==> src/rtl/skp_adjust_pkg.sv <==
// Shared types and constants for the elastic-buffer SKP rate-matching controller.
// Optional statistics counters in skp_adjust_ctrl are enabled by SKP_ADJUST_STATS_EN.
package skp_adjust_pkg;

  // Encoded symbol width (8b/10b)
  localparam int unsigned SYM_W = 10;

  // SKP counter width; the count saturates at 7
  localparam int unsigned CNT_W = 3;

  // Default rate-matching limits
  localparam int unsigned DEF_MAX_SKP  = 5;
  localparam int unsigned DEF_MIN_SKP  = 1;
  localparam int unsigned DEF_COOLDOWN = 4;

  // K28.5 comma, both running disparities
  localparam logic [SYM_W-1:0] COM_RDN = 10'b0011111010;
  localparam logic [SYM_W-1:0] COM_RDP = 10'b1100000101;

  // K28.0 skip, both running disparities
  localparam logic [SYM_W-1:0] SKP_RDN = 10'b0011110100;
  localparam logic [SYM_W-1:0] SKP_RDP = 10'b1100001011;

  // Ordered-set tracking states
  typedef enum logic [1:0] {
    IDLE = 2'd0,
    COM  = 2'd1,
    SKP  = 2'd2
  } state_t;

endpackage : skp_adjust_pkg

==> src/rtl/skp_symbol_detect.sv <==
// Combinational COM / SKP symbol classifier covering both running disparities.
module skp_symbol_detect
  import skp_adjust_pkg::*;
#(
  parameter int unsigned DATA_WIDTH = SYM_W
) (
  input  logic [DATA_WIDTH-1:0] sym,
  input  logic                  valid,
  output logic                  is_com,
  output logic                  is_skp
);

  // A symbol only counts when the buffer actually presents valid data
  always_comb begin
    is_com = 1'b0;
    is_skp = 1'b0;
    if (valid) begin
      is_com = (sym == DATA_WIDTH'(COM_RDN)) || (sym == DATA_WIDTH'(COM_RDP));
      is_skp = (sym == DATA_WIDTH'(SKP_RDN)) || (sym == DATA_WIDTH'(SKP_RDP));
    end
  end

endmodule : skp_symbol_detect

==> src/rtl/skp_adjust_ctrl.sv <==
// Read-side SKP rate-matching controller for the elastic buffer.
// Tracks COM/SKP ordered sets at the buffer read port and turns add/delete
// threshold requests into single-symbol insert (pointer hold) or skip
// (pointer double-advance) commands, one per ordered set, followed by a cooldown.
// Define SKP_ADJUST_STATS_EN to add saturating add_total / remove_total counters.
module skp_adjust_ctrl
  import skp_adjust_pkg::*;
#(
  parameter int unsigned DATA_WIDTH = SYM_W,
  parameter int unsigned MAX_SKP    = DEF_MAX_SKP,
  parameter int unsigned MIN_SKP    = DEF_MIN_SKP,
  parameter int unsigned COOLDOWN   = DEF_COOLDOWN
) (
  input  logic                  read_clk,
  input  logic                  rst_n,
  input  logic [DATA_WIDTH-1:0] sym_in,
  input  logic                  sym_valid,
  input  logic                  add_req,
  input  logic                  delete_req,
  input  logic                  buffer_mode,
  output logic                  insert,
  output logic                  skip,
  output logic                  skp_added,
  output logic                  skp_removed,
  output logic [CNT_W-1:0]      skp_count,
  output logic                  os_error
`ifdef SKP_ADJUST_STATS_EN
  ,
  output logic [15:0]           add_total,
  output logic [15:0]           remove_total
`endif
);

  localparam int unsigned CD_W    = (COOLDOWN < 1) ? 1 : $clog2(COOLDOWN + 1);
  localparam int unsigned CNTX_W  = CNT_W + 1;
  localparam int unsigned CNT_SAT = (1 << CNT_W) - 1;

  state_t            state_q, state_d;
  logic [CNT_W-1:0]  cnt_q, cnt_d;
  logic [CD_W-1:0]   cd_q, cd_d;
  logic              adj_q, adj_d;
  logic [CNT_W-1:0]  skp_count_d;
  logic              err_d;

  logic              is_com;
  logic              is_skp;
  logic              can_adjust;
  logic              req_conflict;
  logic [CNTX_W-1:0] cnt_after;
  logic [CNTX_W-1:0] cnt_new;
  logic [CNT_W-1:0]  cnt_sat;

  // Symbol classification at the read port
  skp_symbol_detect #(
    .DATA_WIDTH (DATA_WIDTH)
  ) u_detect (
    .sym    (sym_in),
    .valid  (sym_valid),
    .is_com (is_com),
    .is_skp (is_skp)
  );

  // Mealy insert/skip decision for the symbol currently at the port
  always_comb begin
    insert       = 1'b0;
    skip         = 1'b0;
    can_adjust   = !adj_q && (cd_q == '0);
    req_conflict = add_req && delete_req;
    // Count including the SKP at the port; the first SKP after COM is 1
    cnt_after    = (state_q == SKP) ? (CNTX_W'(cnt_q) + CNTX_W'(1)) : CNTX_W'(1);

    if (is_skp && (state_q == COM || state_q == SKP) && add_req && !req_conflict &&
        can_adjust && (cnt_after < CNTX_W'(MAX_SKP))) begin
      insert = 1'b1;
    end

    // Only from SKP, so at least MIN_SKP symbols have already gone downstream
    if (is_skp && (state_q == SKP) && (cnt_q >= CNT_W'(MIN_SKP)) && delete_req &&
        !req_conflict && !buffer_mode && can_adjust) begin
      skip = 1'b1;
    end
  end

  // Running count; a skipped SKP is never presented, so it is counted here
  always_comb begin
    cnt_new = cnt_after + (skip ? CNTX_W'(1) : CNTX_W'(0));
    cnt_sat = (cnt_new > CNTX_W'(CNT_SAT)) ? CNT_W'(CNT_SAT) : cnt_new[CNT_W-1:0];
  end

  // Next-state, counters, adjustment bookkeeping and error detection
  always_comb begin
    state_d     = state_q;
    cnt_d       = cnt_q;
    cd_d        = cd_q;
    adj_d       = adj_q;
    skp_count_d = skp_count;
    err_d       = os_error;

    unique case (state_q)
      IDLE: begin
        if (is_com) begin
          state_d = COM;
        end else if (is_skp) begin
          err_d = 1'b1;
        end
      end
      COM: begin
        if (is_skp) begin
          state_d = SKP;
          cnt_d   = cnt_sat;
          if (cnt_new > CNTX_W'(MAX_SKP)) err_d = 1'b1;
        end else if (is_com) begin
          state_d = COM;
        end else begin
          state_d = IDLE;
        end
      end
      SKP: begin
        if (is_skp) begin
          cnt_d = cnt_sat;
          if (cnt_new > CNTX_W'(MAX_SKP)) err_d = 1'b1;
        end else if (is_com) begin
          state_d     = COM;
          skp_count_d = cnt_q;
        end else if (sym_valid) begin
          state_d     = IDLE;
          skp_count_d = cnt_q;
        end
      end
      default: begin
        state_d = IDLE;
      end
    endcase

    // Every new ordered set starts fresh
    if (state_d == COM) begin
      cnt_d = '0;
      adj_d = 1'b0;
    end

    if (insert || skip) begin
      adj_d = 1'b1;
      cd_d  = CD_W'(COOLDOWN);
    end else if (cd_q != '0) begin
      cd_d = cd_q - CD_W'(1);
    end
  end

  // State and bookkeeping registers
  always_ff @(posedge read_clk or negedge rst_n) begin
    if (!rst_n) begin
      state_q <= IDLE;
      cnt_q   <= '0;
      cd_q    <= '0;
      adj_q   <= 1'b0;
    end else begin
      state_q <= state_d;
      cnt_q   <= cnt_d;
      cd_q    <= cd_d;
      adj_q   <= adj_d;
    end
  end

  // Registered status outputs
  always_ff @(posedge read_clk or negedge rst_n) begin
    if (!rst_n) begin
      skp_added   <= 1'b0;
      skp_removed <= 1'b0;
      skp_count   <= '0;
      os_error    <= 1'b0;
    end else begin
      skp_added   <= insert;
      skp_removed <= skip;
      skp_count   <= skp_count_d;
      os_error    <= err_d;
    end
  end

`ifdef SKP_ADJUST_STATS_EN
  // Saturating totals of completed insertions and deletions
  always_ff @(posedge read_clk or negedge rst_n) begin
    if (!rst_n) begin
      add_total    <= '0;
      remove_total <= '0;
    end else begin
      if (skp_added && (add_total != 16'hFFFF)) begin
        add_total <= add_total + 16'd1;
      end
      if (skp_removed && (remove_total != 16'hFFFF)) begin
        remove_total <= remove_total + 16'd1;
      end
    end
  end
`endif

endmodule : skp_adjust_ctrl

==> config.mk <==
export PLATFORM = asap7
export DESIGN_NAME = skp_adjust_ctrl
export DESIGN_NICKNAME = d
export VERILOG_FILES = /design/src/rtl/skp_adjust_pkg.sv /design/src/rtl/skp_symbol_detect.sv /design/src/rtl/skp_adjust_ctrl.sv
export SDC_FILE = /design/constraint.sdc
export NUM_CORES = 1
export LEC_CHECK = 0
export BUFFER_PORTS_ARGS = -buffer_cell BUFx4_ASAP7_75t_R
export CAP_MARGIN = 20
export CELL_PAD_IN_SITES_DETAIL_PLACEMENT = 1
export CELL_PAD_IN_SITES_GLOBAL_PLACEMENT = 1
export CORE_MARGIN = 1.5
export CORE_UTILIZATION = 36
export CORNER = BC
export DETAILED_ROUTE_END_ITERATION = 16
export PLACE_DENSITY_LB_ADDON = 0.1
export SETUP_SLACK_MARGIN = 5.0
export SLEW_MARGIN = 20
export SYNTH_ARGS = -nofsm -noshare
export SYNTH_HDL_FRONTEND = slang
export SYNTH_SLANG_ARGS = --single-unit
==> constraint.sdc <==
# times in ps, capacitances in fF
create_clock -name read_clk -period 250 [get_ports read_clk]
set_clock_uncertainty 10 [all_clocks]
set_input_delay 12.5 -clock read_clk [delete_from_list [all_inputs] [get_ports read_clk]]
set_output_delay 12.5 -clock read_clk [all_outputs]
set_load 5 [all_outputs]
==> results of run 1 <==
==> state kept, by name, summed over array words and instances, names as in the netlist <==
| register | count |
|---|---|
| skp_removed | 1 |
| adj_q | 1 |
| cd_q | 3 |
| cnt_q | 3 |
| skp_count | 3 |
| skp_added | 1 |
| os_error | 1 |
| state_q | 2 |
==> cells in the final DEF (no fill, tap or decap), drive strengths merged, types with 3 or more instances in the layout <==
cell type and count:
AOI221 3, AO21 3, AOI21 5, OR3 5, BUF 35, AND4 6, NAND2 7, DFFASRHQN 15
TIEHI 15, AND2 4, INV 20, OA21 5, OAI21 4, AND5 5, NOR2 5, AND3 9
==> how the worst max path moves through the flow <==
stage | from | end | depth (start not counted)
global route | cd_q[0] | skip | 5
finish | state_q[1] | skip | 6
CTS | state_q[1] | skip | 6
detailed placement | state_q[1] | cnt_q[1] | 6
global placement | state_q[1] | cnt_q[1] | 6
floorplan | state_q[1] | cnt_q[1] | 6
==> where the power goes <==
part	switching, mW	internal (mW)
logic	0.0133	0.0127
clock network	0.0298	0.0431
registers	0.00205	0.0659
total	0.0452	0.122
==> routing by layer <==
layer / track usage / vias to the layer above
M3: 0.0861 / 56
M4: 0.0173 / 16
M5: 0.0137 / 0
M1: - / 474
M6: 0 / 0
M2: 0.107 / 650
M7: 0 / -
==> worst min-delay path, cell delays in order <==
cell,delay [ps]
BUFx2_ASAP7_75t_R,10
BUFx4_ASAP7_75t_R,16
BUFx2_ASAP7_75t_R,27
==> cell type report <==
cell class / instances / share of cell area
Clock buffer: 4 / 0.0221
Timing Repair Buffer: 31 / 0.145
Multi-Input combinational cell: 72 / 0.414
Tap cell: 46 / 0.0655
Sequential cell: 15 / 0.278
Inverter: 20 / 0.0434
Tie cell: 15 / 0.0320
==> kinds of logic (layout without fill, tap and decap cells) <==
| logic type | after synthesis | in the layout | share of synthesized area |
|---|---|---|---|
| simple gates | 42 | 42 | 0.303 |
| compound gates | 29 | 29 | 0.233 |
| buf+inv | 24 | 55 | 0.0845 |
| flops | 15 | 15 | 0.366 |
| other cells | 1 | 15 | 0.00282 |
| xor+xnor | 1 | 1 | 0.0103 |
==> through the flow <==
stage               instances  power [mW]   util  hold WS (ps)  setup slack, ps
floorplan                 126      0.0810      -         -14.4             29.3
global placement          192      0.0946  0.480          11.9             38.4
detailed placement        192      0.0948  0.480          11.5             35.7
CTS                       201       0.168  0.500         0.195             5.25
global route              203       0.172  0.505         0.238             5.97
finish                    203       0.167  0.505         0.719             11.6
==> timing repair <==
action | 4_1_cts | 5_1_grt
hold endpoints to repair | 17 | 0
hold buffers | 5 | 0
setup buffers | 0 | 2
resized for setup | 0 | 1
setup endpoints to repair | 0 | 1
==> impl_summary.md, run 1 <==
Yosys
The mapped cell area is 15.5 um2. The async set or reset register ratio after synthesis is 1.00. Synthesis produced a netlist whose cell count is 112. The sequential cell area fraction in the yosys report is 0.366. In the synthesized netlist, the cells that appear most often are INVx1_ASAP7_75t_R, DFFASRHQNx1_ASAP7_75t_R, AND3x1_ASAP7_75t_R. In the post-synthesis netlist, the biggest area contributors are DFFASRHQNx1_ASAP7_75t_R, AND5x2_ASAP7_75t_R, INVx1_ASAP7_75t_R. Counting flops and latches in the post-synthesis netlist gives 15. After synthesis, the mean cell area works out to 0.139 um2. The most instantiated flip-flop cell in the synthesis netlist is DFFASRHQNx1_ASAP7_75t_R. Yosys instantiated no cell more often than INVx1_ASAP7_75t_R. DFFASRHQNx1_ASAP7_75t_R takes more of the synthesized area than any other cell. The count of warnings emitted by yosys is 1. Of the post-synthesis cell area, the dominant cell type holds 0.366.

The count of distinct cell types in the synthesized netlist is 30.

Worst setup path
STA classifies the critical path startpoint as a flip-flop. The data arrival time at the worst-slack endpoint is 216 ps. The worst setup path is captured at an output port. The largest stage delay on the critical path is 48 ps.

The startpoint identified for the worst register-to-register timing path is cd_q[1]. The endpoint identified for the worst register-to-register timing path is cnt_q[1]. The reg-to-reg setup timing slack is 37 ps.

The critical path required time is 228 ps. The type of the setup path with the least slack is flip-flop to output port. The total buffers and inverters traversed by the critical path is 3. Along the worst path, the maximum fanout reaches 8.

The cell class contributing the biggest share of worst-path delay is simple AND/OR/NAND/NOR gates. Traced cell by cell, the critical path runs through INVx2 > AND2x2 > AND5x1 > NAND2x1 > INVx1 > BUFx4. The number of cell instances on the worst register-to-register path is 6. The largest individual stage delay along the critical path comes from the cell DFFASRHQNx1_ASAP7_75t_R.

Global routing
The global router's overall resource usage is 0.0461. The global-route wire length before repair is 540 um. After global routing the overflow that remains totals 0. The number of global-route vias before repair came to 1170.

Entering global routing, the biggest net connects 16 pins.

Drt
Detailed routing placed a total of 153 um of wire on M3. In the final routing, the length of wire on M2 measures 133 um. The M4 wire length is 22 um. After detailed routing, the number of vias per cell comes to 5.89. In this run the remaining antenna-violating nets after routing total 0. Wires add up to 325 um.

For this block, the initial DRC count from the detailed router was 38. The highest metal layer with signal wires is M5. The routed length per placed instance is 1.60 um. The first-pass iteration count of the detailed router is 4.

For this run, design rule violations remaining after detail routing come to 0. The number of vias after detailed routing is 1196.

Die
From bottom edge to top edge, the die measures 9.57 um. The total number of placement rows is 23. For this design the top-level I/O count stands at 24.

The die area is 91.5 um2. The overall die width is 9.57 um. The core region is 40.6 um2. The initial standard-cell utilization of the core is 0.383.

Outcome
The run finished with clean final reports.

Power
The cell area power density is 8150 mW/mm2. The leakage power summed over all cells is 12.2 nW. Across the VDD grid, the largest voltage drop is 3070 uV.

Layout
In the final design database the tool counted 174 nets. The filler cells instantiated in the layout total 277. After routing the design area is 20.5 um2. The area of all sequential standard cells is 5.69 um2. The area of the multi-input gates is 8.49 um2. The layout overhead on the synthesized area is 31.9%. Of the cells placed in the final design, the portion with a size suffix greater than 1 is 0.357. The number of antenna repair diodes is 0.

STA
Setup violations remaining at the end of the flow were counted as 0. The portion of the clock cycle consumed by the worst path in the final layout is 0.953. The measured slew at the worst slew-check pin is 51.8 ps. The smallest clock period supported by the final layout is computed as 238 ps. Setup repair after global routing left no endpoint under its margin. Based on the critical path, the design can be clocked at up to 4200 MHz. The number of max-slew violations in the final report came to 0. The final count of hold timing violations came to 0. Adding up every negative setup slack in the final design gives 0 ps. The worst pin sits at a relative slew slack of 0.838.

Clock network
The clock latency on the worst-skew pair is 32 ps. The number of CTS-inserted buffers is 3. The clock net sink count is 15. TritonCTS built the clock tree.

The worst-case clock buffer depth is 2. The tree is rooted in a BUFx2_ASAP7_75t_R. CTS built an H-tree with a depth of 1. The clock transition at the registers of the reported paths is 20 ps.

Placed design
The quantity of I/O buffers inserted on ports is 23. The placed wire-length estimate is 267 um. At the end of routability-driven placement, the weighted congestion stood at 0.502. The area of placed instances is 19.5 um2.

Run
The number of max-capacitance violations reported is 0.

Min path
The class of the worst hold path is input pin to async pin.
(Power assumes the default switching activity.)
==> inputs of run 2 (changes only) <==
--- a/config.mk
+++ b/config.mk
@@ -14,6 +14,7 @@
 export CORNER = BC
 export DETAILED_ROUTE_END_ITERATION = 16
 export PLACE_DENSITY_LB_ADDON = 0.1
+export REMOVE_ABC_BUFFERS = 1
 export SETUP_SLACK_MARGIN = 5.0
 export SLEW_MARGIN = 20
 export SYNTH_ARGS = -nofsm -noshare
==> run 2 against run 1 <==
First-iteration DRC count is 13% lower. Sequential share of layout area unchanged. Non-clock buffer count unchanged. Setup slack improved by 2.0 ps. Utilization did not move. Combinational power about the same. Critical path type unchanged. Largest power group unchanged.
==> impl_summary.md, run 2 (synthesized netlist as in run 1, its figures left out) <==
Outcome
Outcome: finished, final reports clean (unchanged).

Global routing
The global router's overall resource usage was 0.0477 (was 0.0461). The number of global-route vias before repair is 1177 (was 1170). The final global-route overflow total is 0 (unchanged). The global-route wire length before repair came to 551 um (was 540 um). The maximum number of pins on one net before global-route repair was 16 (unchanged).

Placed design
The placed wire-length estimate is 282 um (was 267 um). The pre-CTS worst setup slack is 34.9 ps (was 35.7 ps). The quantity of I/O buffers inserted on ports is 23 (unchanged). The area of placed instances is 19.6 um2 (was 19.5 um2). The placed cell count was 193 (was 192).

The placer's final routability congestion estimate is 0.480 (was 0.502).

Layout
The layout overhead on the synthesized area was 31.9% (unchanged). The fraction of final layout cells with drive strength greater than 1 is 0.357 (unchanged). The final core utilization came to 0.505 (unchanged). Commonest non-fill, non-tap cells in the layout: BUFx4_ASAP7_75t_R, INVx1_ASAP7_75t_R, DFFASRHQNx1_ASAP7_75t_R, TIEHIx1_ASAP7_75t_R, AND3x1_ASAP7_75t_R (unchanged). The net total in the final layout was 174 (unchanged).

Largest registers: cd_q (3), cnt_q (3), skp_count (3) (unchanged). The final design instance area without fill was 20.5 um2 (unchanged). The final standard cell count with taps included and fillers excluded is 203 (unchanged). The commonest non-fill, non-tap cell in the layout is BUFx4_ASAP7_75t_R (unchanged). The number of antenna repair diodes is 0 (unchanged).

Worst setup path
The data arrival time at the worst-slack endpoint came to 214 ps (was 216 ps). The nature of the critical path endpoint is an output port (unchanged). The startpoint of the worst register-to-register path is state_q[1] (was cd_q[1]). The worst setup path endpoint is skip (unchanged). The cell depth of the worst setup path is 6 (unchanged). The reg-to-reg setup timing slack was 38 ps (was 37 ps). Sequence of cells on the critical path: INVx2 > AND2x2 > AND5x1 > NAND2x1 > INVx1 > BUFx4 (unchanged). The cell class contributing the biggest share of worst-path delay is simple AND/OR/NAND/NOR gates (unchanged).

The category of the worst setup path launch point was a flip-flop (unchanged). The total buffers and inverters traversed by the critical path was 3 (unchanged). The worst setup path startpoint is state_q[1] (unchanged).

The critical path required time is 228 ps (about the same). The endpoint of the most critical register-to-register path is cnt_q[1] (unchanged). The largest stage delay on the critical path came to 48 ps (about the same). The number of cell instances on the worst register-to-register path was 6 (unchanged).

The largest fanout on the critical path is 8 (unchanged). The type of the setup path with the least slack is flip-flop to output port (unchanged). The cell with the largest stage delay on the worst path is DFFASRHQNx1_ASAP7_75t_R (unchanged).

Die
The overall die width is 9.57 um (unchanged). The total core area is 40.6 um2 (unchanged). The initial standard-cell utilization of the core is 0.383 (unchanged). The top-level port count came to 24 (unchanged). The total number of placement rows is 23 (unchanged). The die area is 91.5 um2 (unchanged). The height of the chip is 9.57 um (unchanged).

STA
The number of max-slew violations in the final report was 0 (unchanged). The headroom to the max-slew limit came to 0.845 (was 0.838). The portion of the clock cycle consumed by the worst path in the final layout is 0.945 (was 0.953). The final critical delay including setup and external delays was 236 ps (was 238 ps). The final hold slack is 0.794 ps (was 0.719 ps). The measured slew at the worst slew-check pin is 49.7 ps (was 51.8 ps). The final count of hold timing violations came to 0 (unchanged).

The achievable frequency was 4230 MHz (was 4200 MHz). The setup TNS is 0 ps (unchanged). Setup repair after global routing missed its margin: false (unchanged).

The setup-violating endpoint count in the final report was 0 (unchanged). The final setup slack of the worst path is 13.7 ps (was 11.6 ps).

Power
The highest ir drop seen on vdd is 3040 uV (was 3070 uV). The leakage power summed over all cells was 12.2 nW (about the same). The power consumption is 0.169 mW (was 0.167 mW). The cell area power density is 8260 mW/mm2 (was 8150 mW/mm2).

Run
The number of max-capacitance violations reported is 0 (unchanged).

Clock network
The clock latency on the worst-skew pair is 33 ps (was 32 ps). The clock tree from TritonCTS is done (unchanged). The clock transition at the registers of the reported paths came to 22 ps (was 20 ps). The worst-case clock buffer depth is 2 (unchanged). The clock root buffer is BUFx2_ASAP7_75t_R (unchanged). The number of CTS-inserted buffers is 3 (unchanged).

The deepest level of the CTS H-tree is 1 (unchanged). The clock net sink count is 15 (unchanged).

Drt
The remaining number of nets flagged by the antenna check after routing is 0 (unchanged). The total routed wirelength is 349 um (was 325 um). The number of vias after detailed routing is 1188 (was 1196). The detailed-route vias per instance is 5.85 (was 5.89).

The first-pass iteration count of the detailed router is 2 (was 4). The routed length per placed instance is 1.72 um (was 1.60 um). The total DRC errors in the routed layout is 0 (unchanged). The number of DRC violations after detailed-routing iteration 0 is 33 (was 38).

Min path
The class of the worst hold path is input pin to async pin (unchanged).
[run 2: cell counts in the layout (fill, tap and decap cells not counted)]
No cell type changed its count.
[run 2: how the worst min path moves through the flow]
stage          startpoint           end  slack, ps  cells after the start
2_1_floorplan       rst_n         adj_q        -14                      0
3_3_place_gp        rst_n  skp_count[1]         12                      1
3_5_place_dp        rst_n  skp_count[1]         12                      1
4_1_cts             rst_n      os_error        0.9                      3
5_1_grt             rst_n      os_error          1                      3
6_report            rst_n      os_error        0.8                      3
[run 2: where the power goes]
| group | internal [mW] | switching, mW |
|---|---|---|
| Combinational | 0.0127 | 0.0135 |
| Clock | 0.0431 | 0.0319 |
| Sequential | 0.0659 | 0.00214 |
[run 2: timing repair]
| item | 4_1_cts | 5_1_grt |
|---|---|---|
| gates resized for setup | 0 | 1 |
| endpoints found under the hold margin | 17 | 0 |
| setup buffers | 0 | 1 |
| endpoints found under the setup margin | 0 | 1 |
| hold buffers | 5 | 0 |
[run 2: cell type report]
type	instances	area, um2
fillers	284	20.1
multi-input cells	72	8.49
flip-flops and latches	15	5.69
repair buffers	31	2.97
well taps	46	1.34
inverters	20	0.889
tie cells	15	0.656
clock buffers	4	0.452
[run 2: metal layers]
metal | global-route usage | vias to the layer above | wire (um)
M5 | 0.0151 | 0 | 12
M2 | 0.0991 | 664 | 137
M1 | - | 474 | -
M7 | 0 | - | 0
M4 | 0.0192 | 12 | 21
M6 | 0 | 0 | 0
M3 | 0.0976 | 38 | 177
[run 2: worst min-delay path, cell delays in order]
cell	delay, ps
BUFx2_ASAP7_75t_R	10
BUFx4_ASAP7_75t_R	16
BUFx2_ASAP7_75t_R	29
